File: src/rtl/collision_scan_pkg.sv
// Shared types and sizing helpers for the snake collision scanner.
// Build option: define COLLISION_SELF_EN to let a snake collide with its own body.
package snake_pkg;

  localparam int DEF_COORD_W = 10;
  localparam int DEF_MAX_LEN = 16;

  // Length fields must be able to hold MAX_LEN itself, hence the +1.
  function automatic int len_w(input int max_len);
    return $clog2(max_len + 1);
  endfunction

  function automatic int idx_w(input int max_len);
    return (max_len > 1) ? $clog2(max_len) : 1;
  endfunction

  typedef enum logic [1:0] {
    IDLE = 2'd0,
    SCAN = 2'd1,
    DONE = 2'd2
  } state_t;

endpackage

File: src/rtl/collision_scan_if.sv
// Request/result bundle between the game-control FSM and collision_scan.
// Build option: COLLISION_SELF_EN (consumed by the scanner, not by this interface).
interface collision_scan_if
  import snake_pkg::*;
#(
  parameter int NUM_SNAKES = 2,
  parameter int MAX_LEN    = DEF_MAX_LEN,
  parameter int COORD_W    = DEF_COORD_W
);
  localparam int LEN_W = len_w(MAX_LEN);

  logic                                  start;
  logic [NUM_SNAKES*MAX_LEN*COORD_W-1:0] bodies;
  logic [NUM_SNAKES*LEN_W-1:0]           lens;
  logic                                  busy;
  logic                                  done;
  logic [NUM_SNAKES-1:0]                 hit;

  modport master (
    output start, bodies, lens,
    input  busy, done, hit
  );

  modport slave (
    input  start, bodies, lens,
    output busy, done, hit
  );

endinterface

File: src/rtl/collision_scan_head_seg_cmp.sv
// Compares every snake head against one segment column (same index in every body).
// Build option: COLLISION_SELF_EN unmasks a head against its own body (index >= 1).
module head_seg_cmp
  import snake_pkg::*;
#(
  parameter int NUM_SNAKES = 2,
  parameter int COORD_W    = DEF_COORD_W,
  parameter int LEN_W      = len_w(DEF_MAX_LEN),
  parameter int IDX_W      = idx_w(DEF_MAX_LEN)
) (
  input  logic [NUM_SNAKES*COORD_W-1:0] i_heads,
  input  logic [NUM_SNAKES*COORD_W-1:0] i_col,
  input  logic [IDX_W-1:0]              i_seg_idx,
  input  logic [NUM_SNAKES*LEN_W-1:0]   i_lens,
  output logic [NUM_SNAKES-1:0]         o_match
);

`ifdef COLLISION_SELF_EN
  localparam bit SELF_EN = 1'b1;
`else
  localparam bit SELF_EN = 1'b0;
`endif

  logic [LEN_W-1:0] w_seg_ext;
  logic             w_seg_zero;

  assign w_seg_ext  = LEN_W'(i_seg_idx);
  assign w_seg_zero = (i_seg_idx == '0);

  genvar gi, gk;
  generate
    for (gi = 0; gi < NUM_SNAKES; gi++) begin : g_head
      logic [NUM_SNAKES-1:0] w_pair;
      logic                  w_head_live;

      assign w_head_live = (i_lens[gi*LEN_W +: LEN_W] != '0);

      for (gk = 0; gk < NUM_SNAKES; gk++) begin : g_seg
        localparam bit SAME = (gi == gk);
        logic w_in_len;
        logic w_eq;
        logic w_masked;

        // A zero length makes w_in_len false, so absent snakes never match.
        assign w_in_len    = (w_seg_ext < i_lens[gk*LEN_W +: LEN_W]);
        assign w_eq        = (i_col[gk*COORD_W +: COORD_W] == i_heads[gi*COORD_W +: COORD_W]);
        assign w_masked    = SAME && (!SELF_EN || w_seg_zero);
        assign w_pair[gk]  = w_head_live && w_in_len && w_eq && !w_masked;
      end

      assign o_match[gi] = |w_pair;
    end
  endgenerate

endmodule

File: src/rtl/collision_scan.sv
// Snapshots all snake bodies on start, then walks one segment index per cycle collecting head hits.
// Build option: COLLISION_SELF_EN (self-body collisions, handled in head_seg_cmp).
module collision_scan
  import snake_pkg::*;
#(
  parameter int NUM_SNAKES = 2,
  parameter int MAX_LEN    = DEF_MAX_LEN,
  parameter int COORD_W    = DEF_COORD_W
) (
  input logic              clk,
  input logic              rst_n,
  collision_scan_if.slave  bus
);

  localparam int LEN_W  = len_w(MAX_LEN);
  localparam int IDX_W  = idx_w(MAX_LEN);
  localparam int BODY_W = NUM_SNAKES * MAX_LEN * COORD_W;
  localparam logic [IDX_W-1:0] LAST_IDX  = IDX_W'(MAX_LEN - 1);
  localparam logic [LEN_W-1:0] MAX_LEN_L = LEN_W'(MAX_LEN);

  state_t                      r_state;
  state_t                      w_state_next;
  logic [IDX_W-1:0]            r_seg_idx;
  logic [IDX_W-1:0]            w_seg_idx_next;
  logic [BODY_W-1:0]           r_bodies;
  logic [NUM_SNAKES*LEN_W-1:0] r_lens;
  logic [NUM_SNAKES*LEN_W-1:0] w_lens_sat;
  logic [NUM_SNAKES-1:0]       r_hit;
  logic [NUM_SNAKES-1:0]       w_hit_next;
  logic [NUM_SNAKES-1:0]       w_match;
  logic                        w_snap;
  logic [NUM_SNAKES*COORD_W-1:0] w_heads;
  logic [NUM_SNAKES*COORD_W-1:0] w_col;

  genvar gi;
  generate
    for (gi = 0; gi < NUM_SNAKES; gi++) begin : g_snake
      logic [LEN_W-1:0] w_len_in;

      assign w_len_in = bus.lens[gi*LEN_W +: LEN_W];
      // Oversized lengths clamp so the scan never reads past a body buffer.
      assign w_lens_sat[gi*LEN_W +: LEN_W] = (w_len_in > MAX_LEN_L) ? MAX_LEN_L : w_len_in;
      assign w_heads[gi*COORD_W +: COORD_W] = r_bodies[gi*MAX_LEN*COORD_W +: COORD_W];
      assign w_col[gi*COORD_W +: COORD_W] =
        r_bodies[(gi*MAX_LEN + int'(r_seg_idx))*COORD_W +: COORD_W];
    end
  endgenerate

  head_seg_cmp #(
    .NUM_SNAKES (NUM_SNAKES),
    .COORD_W    (COORD_W),
    .LEN_W      (LEN_W),
    .IDX_W      (IDX_W)
  ) u_cmp (
    .i_heads   (w_heads),
    .i_col     (w_col),
    .i_seg_idx (r_seg_idx),
    .i_lens    (r_lens),
    .o_match   (w_match)
  );

  always_comb begin
    w_state_next   = r_state;
    w_seg_idx_next = r_seg_idx;
    w_hit_next     = r_hit;
    w_snap         = 1'b0;
    case (r_state)
      IDLE: begin
        if (bus.start) begin
          w_snap         = 1'b1;
          w_hit_next     = '0;
          w_seg_idx_next = '0;
          w_state_next   = SCAN;
        end
      end
      SCAN: begin
        w_hit_next = r_hit | w_match;
        if (r_seg_idx == LAST_IDX) begin
          w_state_next = DONE;
        end else begin
          w_seg_idx_next = r_seg_idx + 1'b1;
        end
      end
      DONE: begin
        w_state_next = IDLE;
      end
      default: begin
        w_state_next = IDLE;
      end
    endcase
  end

  always_ff @(posedge clk or negedge rst_n) begin
    if (!rst_n) begin
      r_state   <= IDLE;
      r_seg_idx <= '0;
      r_hit     <= '0;
      r_bodies  <= '0;
      r_lens    <= '0;
    end else begin
      r_state   <= w_state_next;
      r_seg_idx <= w_seg_idx_next;
      r_hit     <= w_hit_next;
      if (w_snap) begin
        r_bodies <= bus.bodies;
        r_lens   <= w_lens_sat;
      end
    end
  end

  assign bus.busy = (r_state != IDLE);
  assign bus.done = (r_state == DONE);
  assign bus.hit  = r_hit;

endmodule

File: src/flat_wrapper.sv
// flat-port wrapper written by rule: the top's interface ports become plain ports
module collision_scan_flat import snake_pkg::*;
#(
  parameter int NUM_SNAKES = 2,
  parameter int MAX_LEN    = DEF_MAX_LEN,
  parameter int COORD_W    = DEF_COORD_W
)
  (clk, rst_n, bus_start, bus_bodies, bus_lens, bus_busy, bus_done, bus_hit);
  collision_scan_if #(.NUM_SNAKES(NUM_SNAKES), .MAX_LEN(MAX_LEN), .COORD_W(COORD_W)) bus_i ();
  input logic clk;
  input logic rst_n;
  input wire logic [$bits(bus_i.start)-1:0] bus_start;
  input wire logic [$bits(bus_i.bodies)-1:0] bus_bodies;
  input wire logic [$bits(bus_i.lens)-1:0] bus_lens;
  output wire logic [$bits(bus_i.busy)-1:0] bus_busy;
  output wire logic [$bits(bus_i.done)-1:0] bus_done;
  output wire logic [$bits(bus_i.hit)-1:0] bus_hit;
  assign bus_i.start = bus_start;
  assign bus_i.bodies = bus_bodies;
  assign bus_i.lens = bus_lens;
  assign bus_busy = bus_i.busy;
  assign bus_done = bus_i.done;
  assign bus_hit = bus_i.hit;
  collision_scan #(.NUM_SNAKES(NUM_SNAKES), .MAX_LEN(MAX_LEN), .COORD_W(COORD_W)) u_core (.clk(clk), .rst_n(rst_n), .bus(bus_i));
endmodule
File: config.mk
export PLATFORM = asap7
export DESIGN_NAME = collision_scan_flat
export DESIGN_NICKNAME = d
export VERILOG_FILES = /design/src/rtl/collision_scan_pkg.sv /design/src/rtl/collision_scan_if.sv /design/src/rtl/collision_scan_head_seg_cmp.sv /design/src/rtl/collision_scan.sv /design/src/flat_wrapper.sv
export SDC_FILE = /design/constraint.sdc
export NUM_CORES = 1
export LEC_CHECK = 0
export ABC_CLOCK_PERIOD_IN_PS = 290
export BUFFER_PORTS_ARGS = -buffer_cell BUFx2_ASAP7_75t_R
export CAP_MARGIN = 20
export CORE_AREA = 0.5 0.5 27.7 27.9
export CORNER = BC
export DETAILED_ROUTE_END_ITERATION = 7
export DIE_AREA = 0 0 28.2 28.4
export PLACE_DENSITY = 0.61
export REMOVE_ABC_BUFFERS = 1
export SKIP_LAST_GASP = 1
export SYNTH_ARGS = -nofsm -noshare
export SYNTH_HDL_FRONTEND = slang
export SYNTH_HIERARCHICAL = 1
export SYNTH_MINIMUM_KEEP_SIZE = 0
export SYNTH_SLANG_ARGS = --single-unit
File: constraint.sdc
# times in ps, capacitances in fF
create_clock -name clk -period 290 [get_ports clk]
set_input_delay 29 -clock clk [delete_from_list [all_inputs] [get_ports clk]]
set_output_delay 29 -clock clk [all_outputs]
set_load 2 [all_outputs]
Word level (Yosys, flattened, before mapping)
Cells that the tools add are included.
- register bits after elaboration: 338
- bits in latches: 0
- memory bits (writable): 0
- memory bits (read-only): 0
- input port bits: 333
- output and inout port bits: 4
- word-level logic and storage cells: 48
- memories: 0
- add/sub/neg operators: 2
- $mul: 2
- div/mod/pow operators: 0
- order comparisons: 4
- equal/unequal tests: 8
- shifts and indexed selects: 2
- multiplexer cells: 12
- bitwise logic cells: 1
- reduce and logical (&&, ||, !) cells: 12
- operators by type and width (operator ; count):
    indexed part select 320 x 32 -> 10 bit ; 2
    multiplier 32 x 4 -> 31 bit, second input constant ; 1
    == test 10 bit ; 2
    > comparator 5 bit, second input constant ; 2
    less-than comparator 4 x 5 -> 1 bit ; 2
    2-to-1 mux 5 bit ; 2
    nonzero test 5 bit ; 2
    2-to-1 mux 4 bit ; 2
    case mux 2 bit (2 select lines) ; 2
    case mux 4 bit (2 select lines) ; 1
    multiplier 4 x 3 -> 7 bit, second input constant ; 1
    adder 5 x 4 -> 6 bit, first input constant ; 1
    2-to-1 mux 2 bit ; 3
    adder 4 x 1 -> 4 bit, second input constant ; 1
    == test 4 bit, second input constant ; 1
    logical AND 1 bit ; 4
    != test 2 bit, second input constant ; 2
    AND reduction 2 bit ; 2
    nonzero test 2 bit ; 2
    AND reduction 3 bit ; 1
    == test 2 x 1 -> 1 bit, second input constant ; 1
    == test 2 bit, second input constant ; 1
    zero test 2 bit ; 1
    2-to-1 mux 1 bit ; 2
    2 further kinds ; 2

Depth between registers and ports, before layout
Gate-level depths: netlist (run 1).
- word-level depth: 7
- mapped depth: 14
- gate-level depth less buffers: 11

Cells and area by module
Netlist (run 1), hierarchy kept.
- by module, submodules not included (module ; times used ; cells each ; area each (µm²) ; sequential area each (µm²)):
    collision_scan ; 1 ; 1782 ; 250.572 ; 128.129
    head_seg_cmp ; 1 ; 47 ; 5.934 ; 0.000

Least setup slack after synthesis (run 1)
OpenSTA, ideal clock, no wires.
- path type: register to register
- start point: register u_core.r_seg_idx[1]
- end point: register u_core.r_hit[0], in the netlist u_core/bus.hit[0]
- library setup time: 14.6 ps
- arrival: 299.5 ps
- required time: 275.4 ps
- slack: -24.2 ps
- cell stages (with the launch flop): 13
- path buffers: 1
- period minus slack after synthesis: 314.2 ps
- cell sequence: DFFASRHQNx1 > INVx1 > AND2x2 > BUFx2 > OA211x2 > OR4x1 > OA21x2 > XNOR2x2 > AND5x1 > AND5x1 > OA21x2 > AO21x1 > AND2x2
- cells in the longest elaborated chain, start to end: 7
- elaborated cells between the ends (all ways): 9
- classes of those cells: add/sub: 1; mul: 1; order compare: 1; eq/ne: 1; shift: 1; mux: 1; bitwise: 1; reduce/logical: 2
- ends and longest elaborated chain (element ; line ; source):
    start, declared ; collision_scan.sv:23 ; logic [IDX_W-1:0] r_seg_idx;
    start signal, assigned ; collision_scan.sv:102 ; r_seg_idx <= w_seg_idx_next;
    adder 5 x 4 -> 6 bit ; collision_scan.sv:45 ; r_bodies[(gi*MAX_LEN + int'(r_seg_idx))*COORD_W +: COORD_W];
    multiplier 32 x 4 -> 31 bit ; collision_scan.sv:45 ;
    indexed part select 320 x 32 -> 10 bit ; collision_scan.sv:45 ;
    net u_core.w_col[16] ; collision_scan.sv:33 ; logic [NUM_SNAKES*COORD_W-1:0] w_col;
    == test 10 bit ; collision_scan_head_seg_cmp.sv:46 ; assign w_eq = (i_col[gk*COORD_W +: COORD_W] == i_heads[gi*COORD_W +: COORD_W]);
    logical AND 1 bit ; collision_scan_head_seg_cmp.sv:48 ; assign w_pair[gk] = w_head_live && w_in_len && w_eq && !w_masked;
    net u_core.w_match[0] ; collision_scan.sv:30 ; logic [NUM_SNAKES-1:0] w_match;
    bitwise OR 2 bit ; collision_scan.sv:77 ; w_hit_next = r_hit | w_match;
    case mux 2 bit (2 select lines) ; collision_scan.sv:67 ; case (r_state)
    end signal, assigned ; collision_scan.sv:103 ; r_hit <= w_hit_next;
    end, declared ; collision_scan.sv:28 ; logic [NUM_SNAKES-1:0] r_hit;
The timed path passes the listed nets, and every way through them passes these cells.
A chain may end at the register's enable or synchronous reset.

Worst setup path in the final report (run 1)
- start point: register u_core.r_seg_idx[0]
- end point: register u_core.r_hit[1], in the netlist u_core/bus.hit[1]
- cells in the longest elaborated chain, start to end: 6
- elaborated cells between the ends (all ways): 8
- classes of those cells: mul: 1; order compare: 1; eq/ne: 1; shift: 1; mux: 1; bitwise: 1; reduce/logical: 2
- ends and longest elaborated chain (element ; line):
    multiplier 4 x 3 -> 7 bit ; collision_scan.sv:45
    indexed part select 320 x 32 -> 10 bit ; collision_scan.sv:45
    net u_core.w_col[8] ; collision_scan.sv:33
    == test 10 bit ; collision_scan_head_seg_cmp.sv:46
    logical AND 1 bit ; collision_scan_head_seg_cmp.sv:48
    net u_core.w_match[1] ; collision_scan.sv:30
    bitwise OR 2 bit ; collision_scan.sv:77
    case mux 2 bit (2 select lines) ; collision_scan.sv:67
The timed path passes the listed nets, and every way through them passes these cells.

==> flow_summary.toml, run 1 <==
[route]
drc = 0
vias = 22900
via_per_inst = 6.37
drt-total-wl_mm = 7.49
drt_pass1_iterations = 6
avgRoutedWirePerCell_um = 2.08
drt-initial-drc-count = 627
ant_nets = 0

[layout]
diodes = 0
nNetsFinal = 3660
area_growth_pct = 46.3
layout-drive-gt1-share_pct = 51.5
regArea_um2 = 128
fin_area_um2 = 375
multiInputGateArea_um2 = 109
fill_cells = 3541

[setup_path]
cp.arrival_ps = 382
rr_endpoint = "u_core/bus.hit[1]"
endpoint_kind = "flip-flop"
slowest_stage = "DFFASRHQNx1"
required_ps = 343
rr_worst_depth = 14
startpoint_type = "flip-flop"
r2r-start = "u_core/r_seg_idx[0]"
crit_path_max_incr_delay_ps = 46
worstSetupPathType = "reg2reg"
cp_max_fo = 6
r2r_setup_slack_ps = -39
cp_cell_sequence = "BUFx3 > BUFx12f > BUFx12f > NAND2x1 > OA211x2 > AO21x1 > OR3x1 > AO21x1 > XNOR2x2 > AND4x1 > AND4x1 > AND4x1 > AO21x1 > AND2x2"
crit_path_start = "u_core/r_seg_idx[0]"

[clock_network]
clk_pin_slew_ps = 15
clk_latency_ps = 72
cts_tree = "done"
cts_max_level = 1
cts_sinks = 338
clockBufferDepth = 3
cts_root_buf = "BUFx8"
cts_buffers = 20

[sta]
tns_ps = -77.7
rsz0062_at_grt = "true"
timing.fmax_mhz = 3040
period_needed_ps = 329
hold_viol_final = 0
final-max-slew-violation-count = 0
setup_violations = 2
fin_crit_sh_pct = 113
relSlewSlack_pct = 48.1
setup_slack_ps = -38.9
fin_skew_ps = 9.01
worst_pin_slew_ps = 166

[placement]
dp.final_hpwl_mm = 4.89
placed_area_um2 = 303
place_ws_ps = -32.4
gp_congestion = 0.563
io_buffers = 336

[grt]
overflow = 0
grt_pass1_vias = 20300
grt_use_total_pct = 10.5
grt_max_degree = 63
grt_pass1_wl_mm = 10.8

[floorplan]
core_area_um2 = 739
rows = 101
die_area_um2 = 801
num_io_pins = 337
initial_utilization_pct = 34.7
die_h_um = 28.4
dieWidth_um = 28.2

[synth]
synthSimpleGateAreaFrac_pct = 19.0
synthAdderAreaFrac_pct = 0
ys_seq_elements = 338
yosysSeqAreaShare_pct = 50.0
synth_compound_area_share_pct = 21.8
synth_cell_types = 35
synthCells = 1829
synth_xor_area_share_pct = 1.31
ys_async_sr_fraction_pct = 100
syn-mean-instance-area_um2 = 0.140
synth_comb_area_leader = "compound AO/OA/AOI/OAI gates"
netlist_area_um2 = 257
ys_warn_count = 34
synth-main-ff-cell = "DFFASRHQNx1"

[run_status]
violations = "negative setup slack"
outcome = "finished, violations left"

[flow_run]
maxCapViolCount = 0

[power_and_ir_drop]
cellPowerDensity_mw_per_mm2 = 28700
power.total_w = 0.0108
irDropWorstVdd_uv = 8550
p_leak_nw = 195

[worst_hold_path]
min_path_cells = 5
min_from = "bus_bodies[242]"
holdCritPathClass = "in2reg"
worstHoldEndpoint = "u_core/r_bodies[242]"
==> cell families (layout without fill, tap and decap cells) <==
group                     Yosys count  count (layout)
xor gates and xnor gates           21              21
other                               1             338
and+or+nand+nor                   551             551
buffers and inverters             337            1512
DFF                               338             338
AOI/OAI and AO/OA                 581             581
==> registers in the layout, indices dropped and copies added (netlist names) <==
signal / count
u_core/r_seg_idx: 4
u_core/r_bodies: 320
u_core/r_state: 2
u_core/r_lens: 10
u_core/bus.hit: 2
==> layout make-up <==
type	count	share of cell area (%)
clock inverters	9	0.330
inverters	206	2.42
flip-flops and latches	338	34.1
clock buffers	27	1.88
multi-input cells	1153	28.9
well taps	253	1.97
repair buffers	1270	26.4
tie cells	338	3.94
==> layout by cell type, fill, tap and decap left out, types with 3 or more instances in the layout <==
cell type	n
DFFASRHQNx1	338
INVx1	205
XNOR2x2	21
AND2x2	188
AO21x1	385
INVx3	3
OA211x2	123
BUFx4f	7
TIEHIx1	338
INVx4	4
BUFx12f	14
NOR2x1	141
BUFx16f	18
BUFx2	1156
OA21x2	58
AND4x1	5
OR4x1	9
BUFx8	7
NAND2x1	162
OA33x2	7
OR3x1	19
BUFx6f	34
AND3x1	12
BUFx3	59
==> worst max-delay path by stage <==
stage / end / slack [ps] / cells past startpoint
after floorplan: u_core/bus.hit[0] / -745 / 10
after global placement: u_core/bus.hit[0] / -32 / 12
after detailed placement: u_core/bus.hit[0] / -32 / 11
after CTS: u_core/bus.hit[1] / -37 / 14
after global routing: u_core/bus.hit[1] / -52 / 14
final: u_core/bus.hit[1] / -39 / 14
==> Yosys cell counts (all sizes together) (2+ instances only) <==
cell type | number | area, um^2
AO21 | 387 | 33.9
DFFASRHQN | 338 | 128
INV | 206 | 9.07
AND2 | 189 | 16.6
NAND2 | 164 | 14.3
NOR2 | 142 | 12.5
BUF | 131 | 11.1
OA211 | 123 | 14.3
OA21 | 58 | 5.92
OR3 | 21 | 1.88
XNOR2 | 21 | 3.37
AND3 | 13 | 1.25
OR4 | 11 | 1.15
OA33 | 7 | 1.02
AND4 | 5 | 0.510
AND5 | 2 | 0.233
AO22 | 2 | 0.262
OR2 | 2 | 0.175
OR5 | 2 | 0.233
==> power by group <==
part / switching, W / internal (W) / leakage (nW)
combinational: 0.00256 / 0.00339 / 149
sequential: 0.000550 / 0.00293 / 38.5
clock: 0.000667 / 0.000696 / 7.59
total: 0.00377 / 0.00701 / 195
==> critical path, delay by kind of cell, from the launching register on <==
family | cells | cell delay (ps)
AND/OR/NAND/NOR | 6 | 105
XOR/XNOR | 1 | 23
buffers and inverters | 3 | 52
flip-flops | 1 | 46
AO/OA/AOI/OAI | 4 | 73
==> what timing repair did <==
item | 4_1_cts | 5_1_grt
setup buffers | 11 | 0
hold buffers | 556 | 261
gates resized for setup | 40 | 2
pin swaps | 13 | 1
endpoints found under the hold margin | 365 | 129
endpoints found under the setup margin | 2 | 2
cloned | 9 | 0
==> metal layers <==
metal / up-vias / routed length [um] / GRT usage [%]
M1: 8629 / - / -
M2: 12600 / 2830 / 25.9
M3: 1471 / 3790 / 21.7
M4: 222 / 687 / 2.02
M5: 4 / 181 / 1.38
M6: 0 / 1 / 0
M7: - / 0 / 0
==> metrics by stage <==
stage,hold slack (ps),cells,utilization [%]
5_1_grt,-0.306,3594,50.8
3_3_place_gp,37.5,2721,40.9
6_report,4.42,3594,50.8
3_5_place_dp,37.8,2721,40.9
4_1_cts,-20.3,3333,48.1
2_1_floorplan,12.1,2035,-
Power figures use the tool's default switching activity.
==> run 2: changes to the inputs <==
Settings changed: CORE_AREA 0.5 0.5 27.7 27.9 to 1 1 28.2 28.4, DIE_AREA 0 0 28.2 28.4 to 0 0 29.2 29.4.
==> flow_summary.toml, run 2 (synthesis gave the netlist of run 1 again) <==
[run_status]
outcome = "finished, violations left"
violations = "negative setup slack"

[setup_path]
r2r_setup_slack_ps = -36
endpoint_kind = "flip-flop"
cp_max_fo = 30
startpoint_type = "flip-flop"
required_ps = 344
cp_cell_sequence = "BUFx6f > BUFx12f > NAND2x1 > OA211x2 > OA33x2 > OA21x2 > XNOR2x2 > AND5x1 > AND5x1 > OA21x2 > AO21x1 > AND2x2"
rr_worst_depth = 12
slowest_stage = "DFFASRHQNx1"
worstSetupPathType = "reg2reg"
cp.arrival_ps = 380
rr_endpoint = "u_core/bus.hit[0]"
crit_path_max_incr_delay_ps = 43
r2r-start = "u_core/r_seg_idx[0]"

[layout]
diodes = 0
fin_util_pct = 50.5
largest_register = "u_core/r_bodies"
final_common_cell = "BUFx2"
nNetsFinal = 3673
largest_register_ffs = 320
area_growth_pct = 45.9
mostFrequentLayoutCells = "BUFx2 (1184), AO21x1 (385), DFFASRHQNx1 (338), TIEHIx1 (338), INVx1 (205)"
stdcell_count = 3606
layout-drive-gt1-share_pct = 51.5
reg.largest.list = "u_core/r_bodies x320, u_core/r_lens x10, u_core/r_seg_idx x4"

[worst_hold_path]
holdCritPathClass = "in2reg"
worstHoldEndpoint = "u_core/r_bodies[268]"
min_path_cells = 5
min_from = "bus_bodies[268]"

[route]
via_per_inst = 6.35
wl_m4_um = 640
drt-initial-drc-count = 502
drt_pass1_iterations = 4
avgRoutedWirePerCell_um = 2.10
m3_length_mm = 3.87
vias = 22900
drt-m2-wl_mm = 2.78
drc = 0
ant_nets = 0
drt-total-wl_mm = 7.56

[power_and_ir_drop]
cellPowerDensity_mw_per_mm2 = 28500
irDropWorstVdd_uv = 13400
p_leak_nw = 194

[clock_network]
clockBufferDepth = 3
cts_max_level = 1
cts_buffers = 21
cts_tree = "done"
cts_sinks = 338
clk_latency_ps = 73
clk_pin_slew_ps = 17
cts_root_buf = "BUFx8"

[sta]
timing.fmax_mhz = 3070
setup_slack_ps = -36.0
period_needed_ps = 326
final-max-slew-violation-count = 0
relSlewSlack_pct = 46.5
fin_skew_ps = 8.02
rsz0062_at_grt = "true"
fin_crit_sh_pct = 112
hold_viol_final = 0
worst_pin_slew_ps = 171
setup_violations = 2

[flow_run]
maxCapViolCount = 0

[floorplan]
core_area_um2 = 741
dieWidth_um = 29.2
rows = 101
initial_utilization_pct = 34.6
die_area_um2 = 858
die_h_um = 29.4
num_io_pins = 337

[placement]
place_ws_ps = -35.6
io_buffers = 336
dp.final_hpwl_mm = 4.98
place_inst = 2718
gp_congestion = 0.569

[grt]
grt_max_degree = 83
grt_pass1_wl_mm = 10.8
overflow = 0
grt_pass1_vias = 20600
grt_use_total_pct = 9.76
==> run 2: cell count changes in the layout (fill, tap and decap cells not counted), sizes merged <==
cell	delta
AND2	+1
BUF	+12
CKINVDC	-1
==> run 2: where the power goes <==
| part | internal (W) | switching [W] |
|---|---|---|
| Sequential | 0.00293 | 0.000536 |
| Clock | 0.000734 | 0.000666 |
| Combinational | 0.00327 | 0.00253 |
==> run 2: through the flow <==
stage	instance area, um^2	power, W	hold WS, ps	setup TNS (ps)
4_1_cts	353	0.0106	-22.9	-61.1
5_1_grt	374	0.0110	-0.0741	-85.4
3_5_place_dp	303	0.00855	42.3	-67.6
2_1_floorplan	260	0.00731	12.1	-50104
3_3_place_gp	303	0.00852	42.5	-61.6
6_report	374	0.0107	3.10	-69.1
==> run 2: layout make-up <==
cell class              instances  area, um^2
flip-flops and latches        338         128
clock inverters                 8       0.948
inverters                     206        9.07
tie cells                     338        14.8
well taps                     253        7.38
repair buffers               1281        98.1
multi-input cells            1154         108
clock buffers                  28        7.39
fillers                      3520         366
==> run 2: timing repair <==
item                                   CTS  global route
pin swaps                                2             0
cloned                                   1             0
setup endpoints to repair                2             2
hold buffers                           552           294
gates resized for setup                  7             0
endpoints found under the hold margin  396           148
setup buffers                            3             2
==> run 2: worst max path at each step <==
stage / startpoint / to / cells past startpoint
3_3_place_gp: u_core/r_seg_idx[1] / u_core/bus.hit[0] / 12
2_1_floorplan: u_core/r_seg_idx[0] / u_core/bus.hit[0] / 10
6_report: u_core/r_seg_idx[0] / u_core/bus.hit[0] / 12
3_5_place_dp: u_core/r_seg_idx[1] / u_core/bus.hit[0] / 12
4_1_cts: u_core/r_seg_idx[0] / u_core/bus.hit[0] / 13
5_1_grt: u_core/r_seg_idx[0] / u_core/bus.hit[0] / 12
==> run 2: per-layer routing <==
layer	GRT usage (%)	part of all wire, %
M2	22.9	37
M3	20.6	51
M4	2.16	8.5
M5	1.93	3.4
M6	0	0
M7	0	0.066
==> run 2: critical path, delay by kind of cell, from the launching register on <==
| family | cells | cell delay (ps) |
|---|---|---|
| AO/OA/AOI/OAI | 5 | 102 |
| AND/OR/NAND/NOR | 4 | 84 |
| flip-flops | 1 | 43 |
| buffers and inverters | 2 | 40 |
| XOR/XNOR | 1 | 20 |
==> run 3: changes to the inputs <==
Settings changed: ABC_AREA from default to 1, CORE_AREA 1 1 28.2 28.4 to 1 1 29.2 29.4, DIE_AREA 0 0 29.2 29.4 to 0 0 30.2 30.4.
==> flow_summary.toml, run 3 <==
[run_status]
outcome = "finished, violations left"
violations = "negative setup slack"

[setup_path]
cp_top_family = "compound AO/OA/AOI/OAI gates"
endpoint_kind = "flip-flop"
cp.arrival_ps = 360
slowest_stage = "DFFASRHQNx1"
cp_cell_sequence = "BUFx6f > BUFx10 > NOR2x1 > OAI21x1 > AOI21x1 > OAI21x1 > NAND2x1 > XOR2x2 > AOI211x1 > NAND2x1 > NOR3x1 > AO21x1 > AND2x2"
r2r_setup_slack_ps = -13
crit_path_max_incr_delay_ps = 55
worstSetupPathType = "reg2reg"
startpoint_type = "flip-flop"
rr_worst_depth = 13
required_ps = 347
cp_max_fo = 36
path_buf_inv = 2
rr_endpoint = "u_core/bus.hit[0]"
r2r-start = "u_core/r_seg_idx[0]"

[floorplan]
dieWidth_um = 30.2
die_h_um = 30.4
num_io_pins = 337
core_area_um2 = 790
rows = 104
initial_utilization_pct = 34.9
die_area_um2 = 918

[grt]
grt_use_total_pct = 9.64
m4_usage_pct = 2.14
grt_busiest_layer = "M2"
grt_use_m3_pct = 19.5
grt_max_degree = 53
grt_pass1_wl_mm = 11.3
grt_util_m2_pct = 23.4
overflow = 0
grt_pass1_vias = 20900

[synth]
synthAdderAreaFrac_pct = 0
synthTopCellsByArea = "DFFASRHQNx1 (46%), NOR2x1 (20%), OAI21x1 (8.6%), AO21x1 (7.5%), AOI21x1 (3.6%)"
synth_common_cells = "NOR2x1 (636), DFFASRHQNx1 (338), AO21x1 (236)"
synth_xor_area_share_pct = 1.35
yosysSeqAreaShare_pct = 46.4
syn-mean-instance-area_um2 = 0.147
synth_comb_area_leader = "compound AO/OA/AOI/OAI gates"
synthCells = 1878
ys_seq_elements = 338
synthSimpleGateAreaFrac_pct = 22.4
ys_warn_count = 34
synth_cell_types = 36
netlist_area_um2 = 276
synth_top_area_share_pct = 46.4
yosysMostFrequentCell = "NOR2x1"
synth-main-ff-cell = "DFFASRHQNx1"
yosysTopAreaCell = "DFFASRHQNx1"
synth_compound_area_share_pct = 23.7
ys_async_sr_fraction_pct = 100

[placement]
io_buffers = 336
gp_congestion = 0.580
place_inst = 2757
dp.final_hpwl_mm = 5.18
place_ws_ps = 1.71

[sta]
timing.fmax_mhz = 3300
fin_skew_ps = 6.73
relSlewSlack_pct = 42.6
fin_crit_sh_pct = 105
tns_ps = -15.3
period_needed_ps = 303
worst_pin_slew_ps = 184
hold_viol_final = 0
rsz0062_at_grt = "true"
final-max-slew-violation-count = 0
setup_violations = 2
setup_slack_ps = -13.1

[worst_hold_path]
worstHoldEndpoint = "u_core/r_bodies[69]"
holdCritPathClass = "in2reg"
min_path_cells = 5
min_from = "bus_bodies[69]"

[layout]
area_growth_pct = 44.6
final_common_cell = "BUFx2"
nNetsFinal = 3826
reg.largest.list = "u_core/r_bodies x320, u_core/r_lens x10, u_core/r_seg_idx x4"
diodes = 0
mostFrequentLayoutCells = "BUFx2 (1308), NOR2x1 (632), DFFASRHQNx1 (338), TIEHIx1 (338), AO21x1 (236)"
largest_register_ffs = 320
fill_cells = 3802
multiInputGateArea_um2 = 131
stdcell_count = 3768
largest_register = "u_core/r_bodies"
layout-drive-gt1-share_pct = 44.1
fin_util_pct = 50.5
regArea_um2 = 128

[route]
wl_m4_um = 634
avgRoutedWirePerCell_um = 2.06
drt-total-wl_mm = 7.75
m3_length_mm = 3.86
ant_nets = 0
vias = 23500
drt_pass1_iterations = 4
via_per_inst = 6.23
drt-initial-drc-count = 456
drc = 0
drt-m2-wl_mm = 2.99

[power_and_ir_drop]
power.total_w = 0.0120
p_leak_nw = 191
irDropWorstVdd_uv = 8330
cellPowerDensity_mw_per_mm2 = 30000

[clock_network]
clockBufferDepth = 3
cts_sinks = 338
clk_latency_ps = 70
cts_tree = "done"
cts_max_level = 1
clk_pin_slew_ps = 15
cts_root_buf = "BUFx8"
cts_buffers = 20

[flow_run]
maxCapViolCount = 0
==> run 3: cell count changes in the layout (fill, tap and decap cells not counted), moves of 20 or more <==
cell	previous run	this run
XNOR2x2	21	1
AND2x2	187	4
AOI21x1	0	85
NOR2x1	141	632
NAND2x1	164	32
AO21x1	385	236
OAI21x1	1	204
AO21x2	2	87
BUFx2	1184	1308
OA21x2	58	1
OA211x2	123	0
INVx1	205	42
==> run 3: worst min-delay path: stages <==
cell and delay, ps:
BUFx2 10, BUFx2 12, BUFx2 12, AO21x1 13, BUFx2 12
==> run 3: what timing repair did <==
item | in CTS | in global routing
gates resized for setup | 3 | 2
hold buffers | 561 | 412
endpoints found under the setup margin | 1 | 2
endpoints found under the hold margin | 379 | 146
setup buffers | 1 | 1
pin swaps | 2 | 0
==> run 3: how the worst max path moves through the flow <==
stage,start,endpoint,slack (ps),cells after the start
after global placement,u_core/r_seg_idx[0],u_core/bus.hit[0],1,14
after detailed placement,u_core/r_seg_idx[0],u_core/bus.hit[0],2,14
after global routing,u_core/r_seg_idx[0],u_core/bus.hit[1],-19,14
after CTS,u_core/r_seg_idx[0],u_core/bus.hit[1],-0.2,14
after floorplan,u_core/r_seg_idx[0],u_core/bus.hit[1],-946,13
final,u_core/r_seg_idx[0],u_core/bus.hit[0],-13,13
==> run 3: power by group <==
| part | switching (W) | internal [W] | leakage, nW |
|---|---|---|---|
| clock | 0.000671 | 0.000801 | 8.49 |
| combinational | 0.00336 | 0.00331 | 144 |
| sequential | 0.000819 | 0.00299 | 38.8 |
| total | 0.00485 | 0.00711 | 191 |
==> run 3: stage by stage <==
stage	area [um^2]	hold WS (ps)
floorplan	276	12.1
global placement	319	37.2
detailed placement	319	37.4
CTS	369	-32.5
global route	399	0.0593
finish	399	3.44
==> run 3: cells by family (layout without fill, tap and decap cells) <==
| group | count (synthesis) | after routing |
|---|---|---|
| AND/OR/NAND/NOR | 701 | 701 |
| AO/OA/AOI/OAI | 628 | 628 |
| flip-flops | 338 | 338 |
| buffers and inverters | 188 | 1480 |
| XOR/XNOR | 22 | 22 |
| other | 1 | 338 |
==> run 3: cell type report <==
cell class	count	share of cell area [%]
tie cells	338	3.70
clock buffers	30	2.03
well taps	261	1.91
flip-flops and latches	338	32.1
repair buffers	1397	26.5
clock inverters	6	0.259
multi-input cells	1351	32.9
inverters	47	0.639
==> run 3: layer usage <==
layer / vias up / part of all wire [%]
M5: 2 / 3.4
M6: 0 / 0
M2: 12900 / 39
M3: 1335 / 50
M4: 210 / 8.2
M7: - / 0
M1: 8997 / -
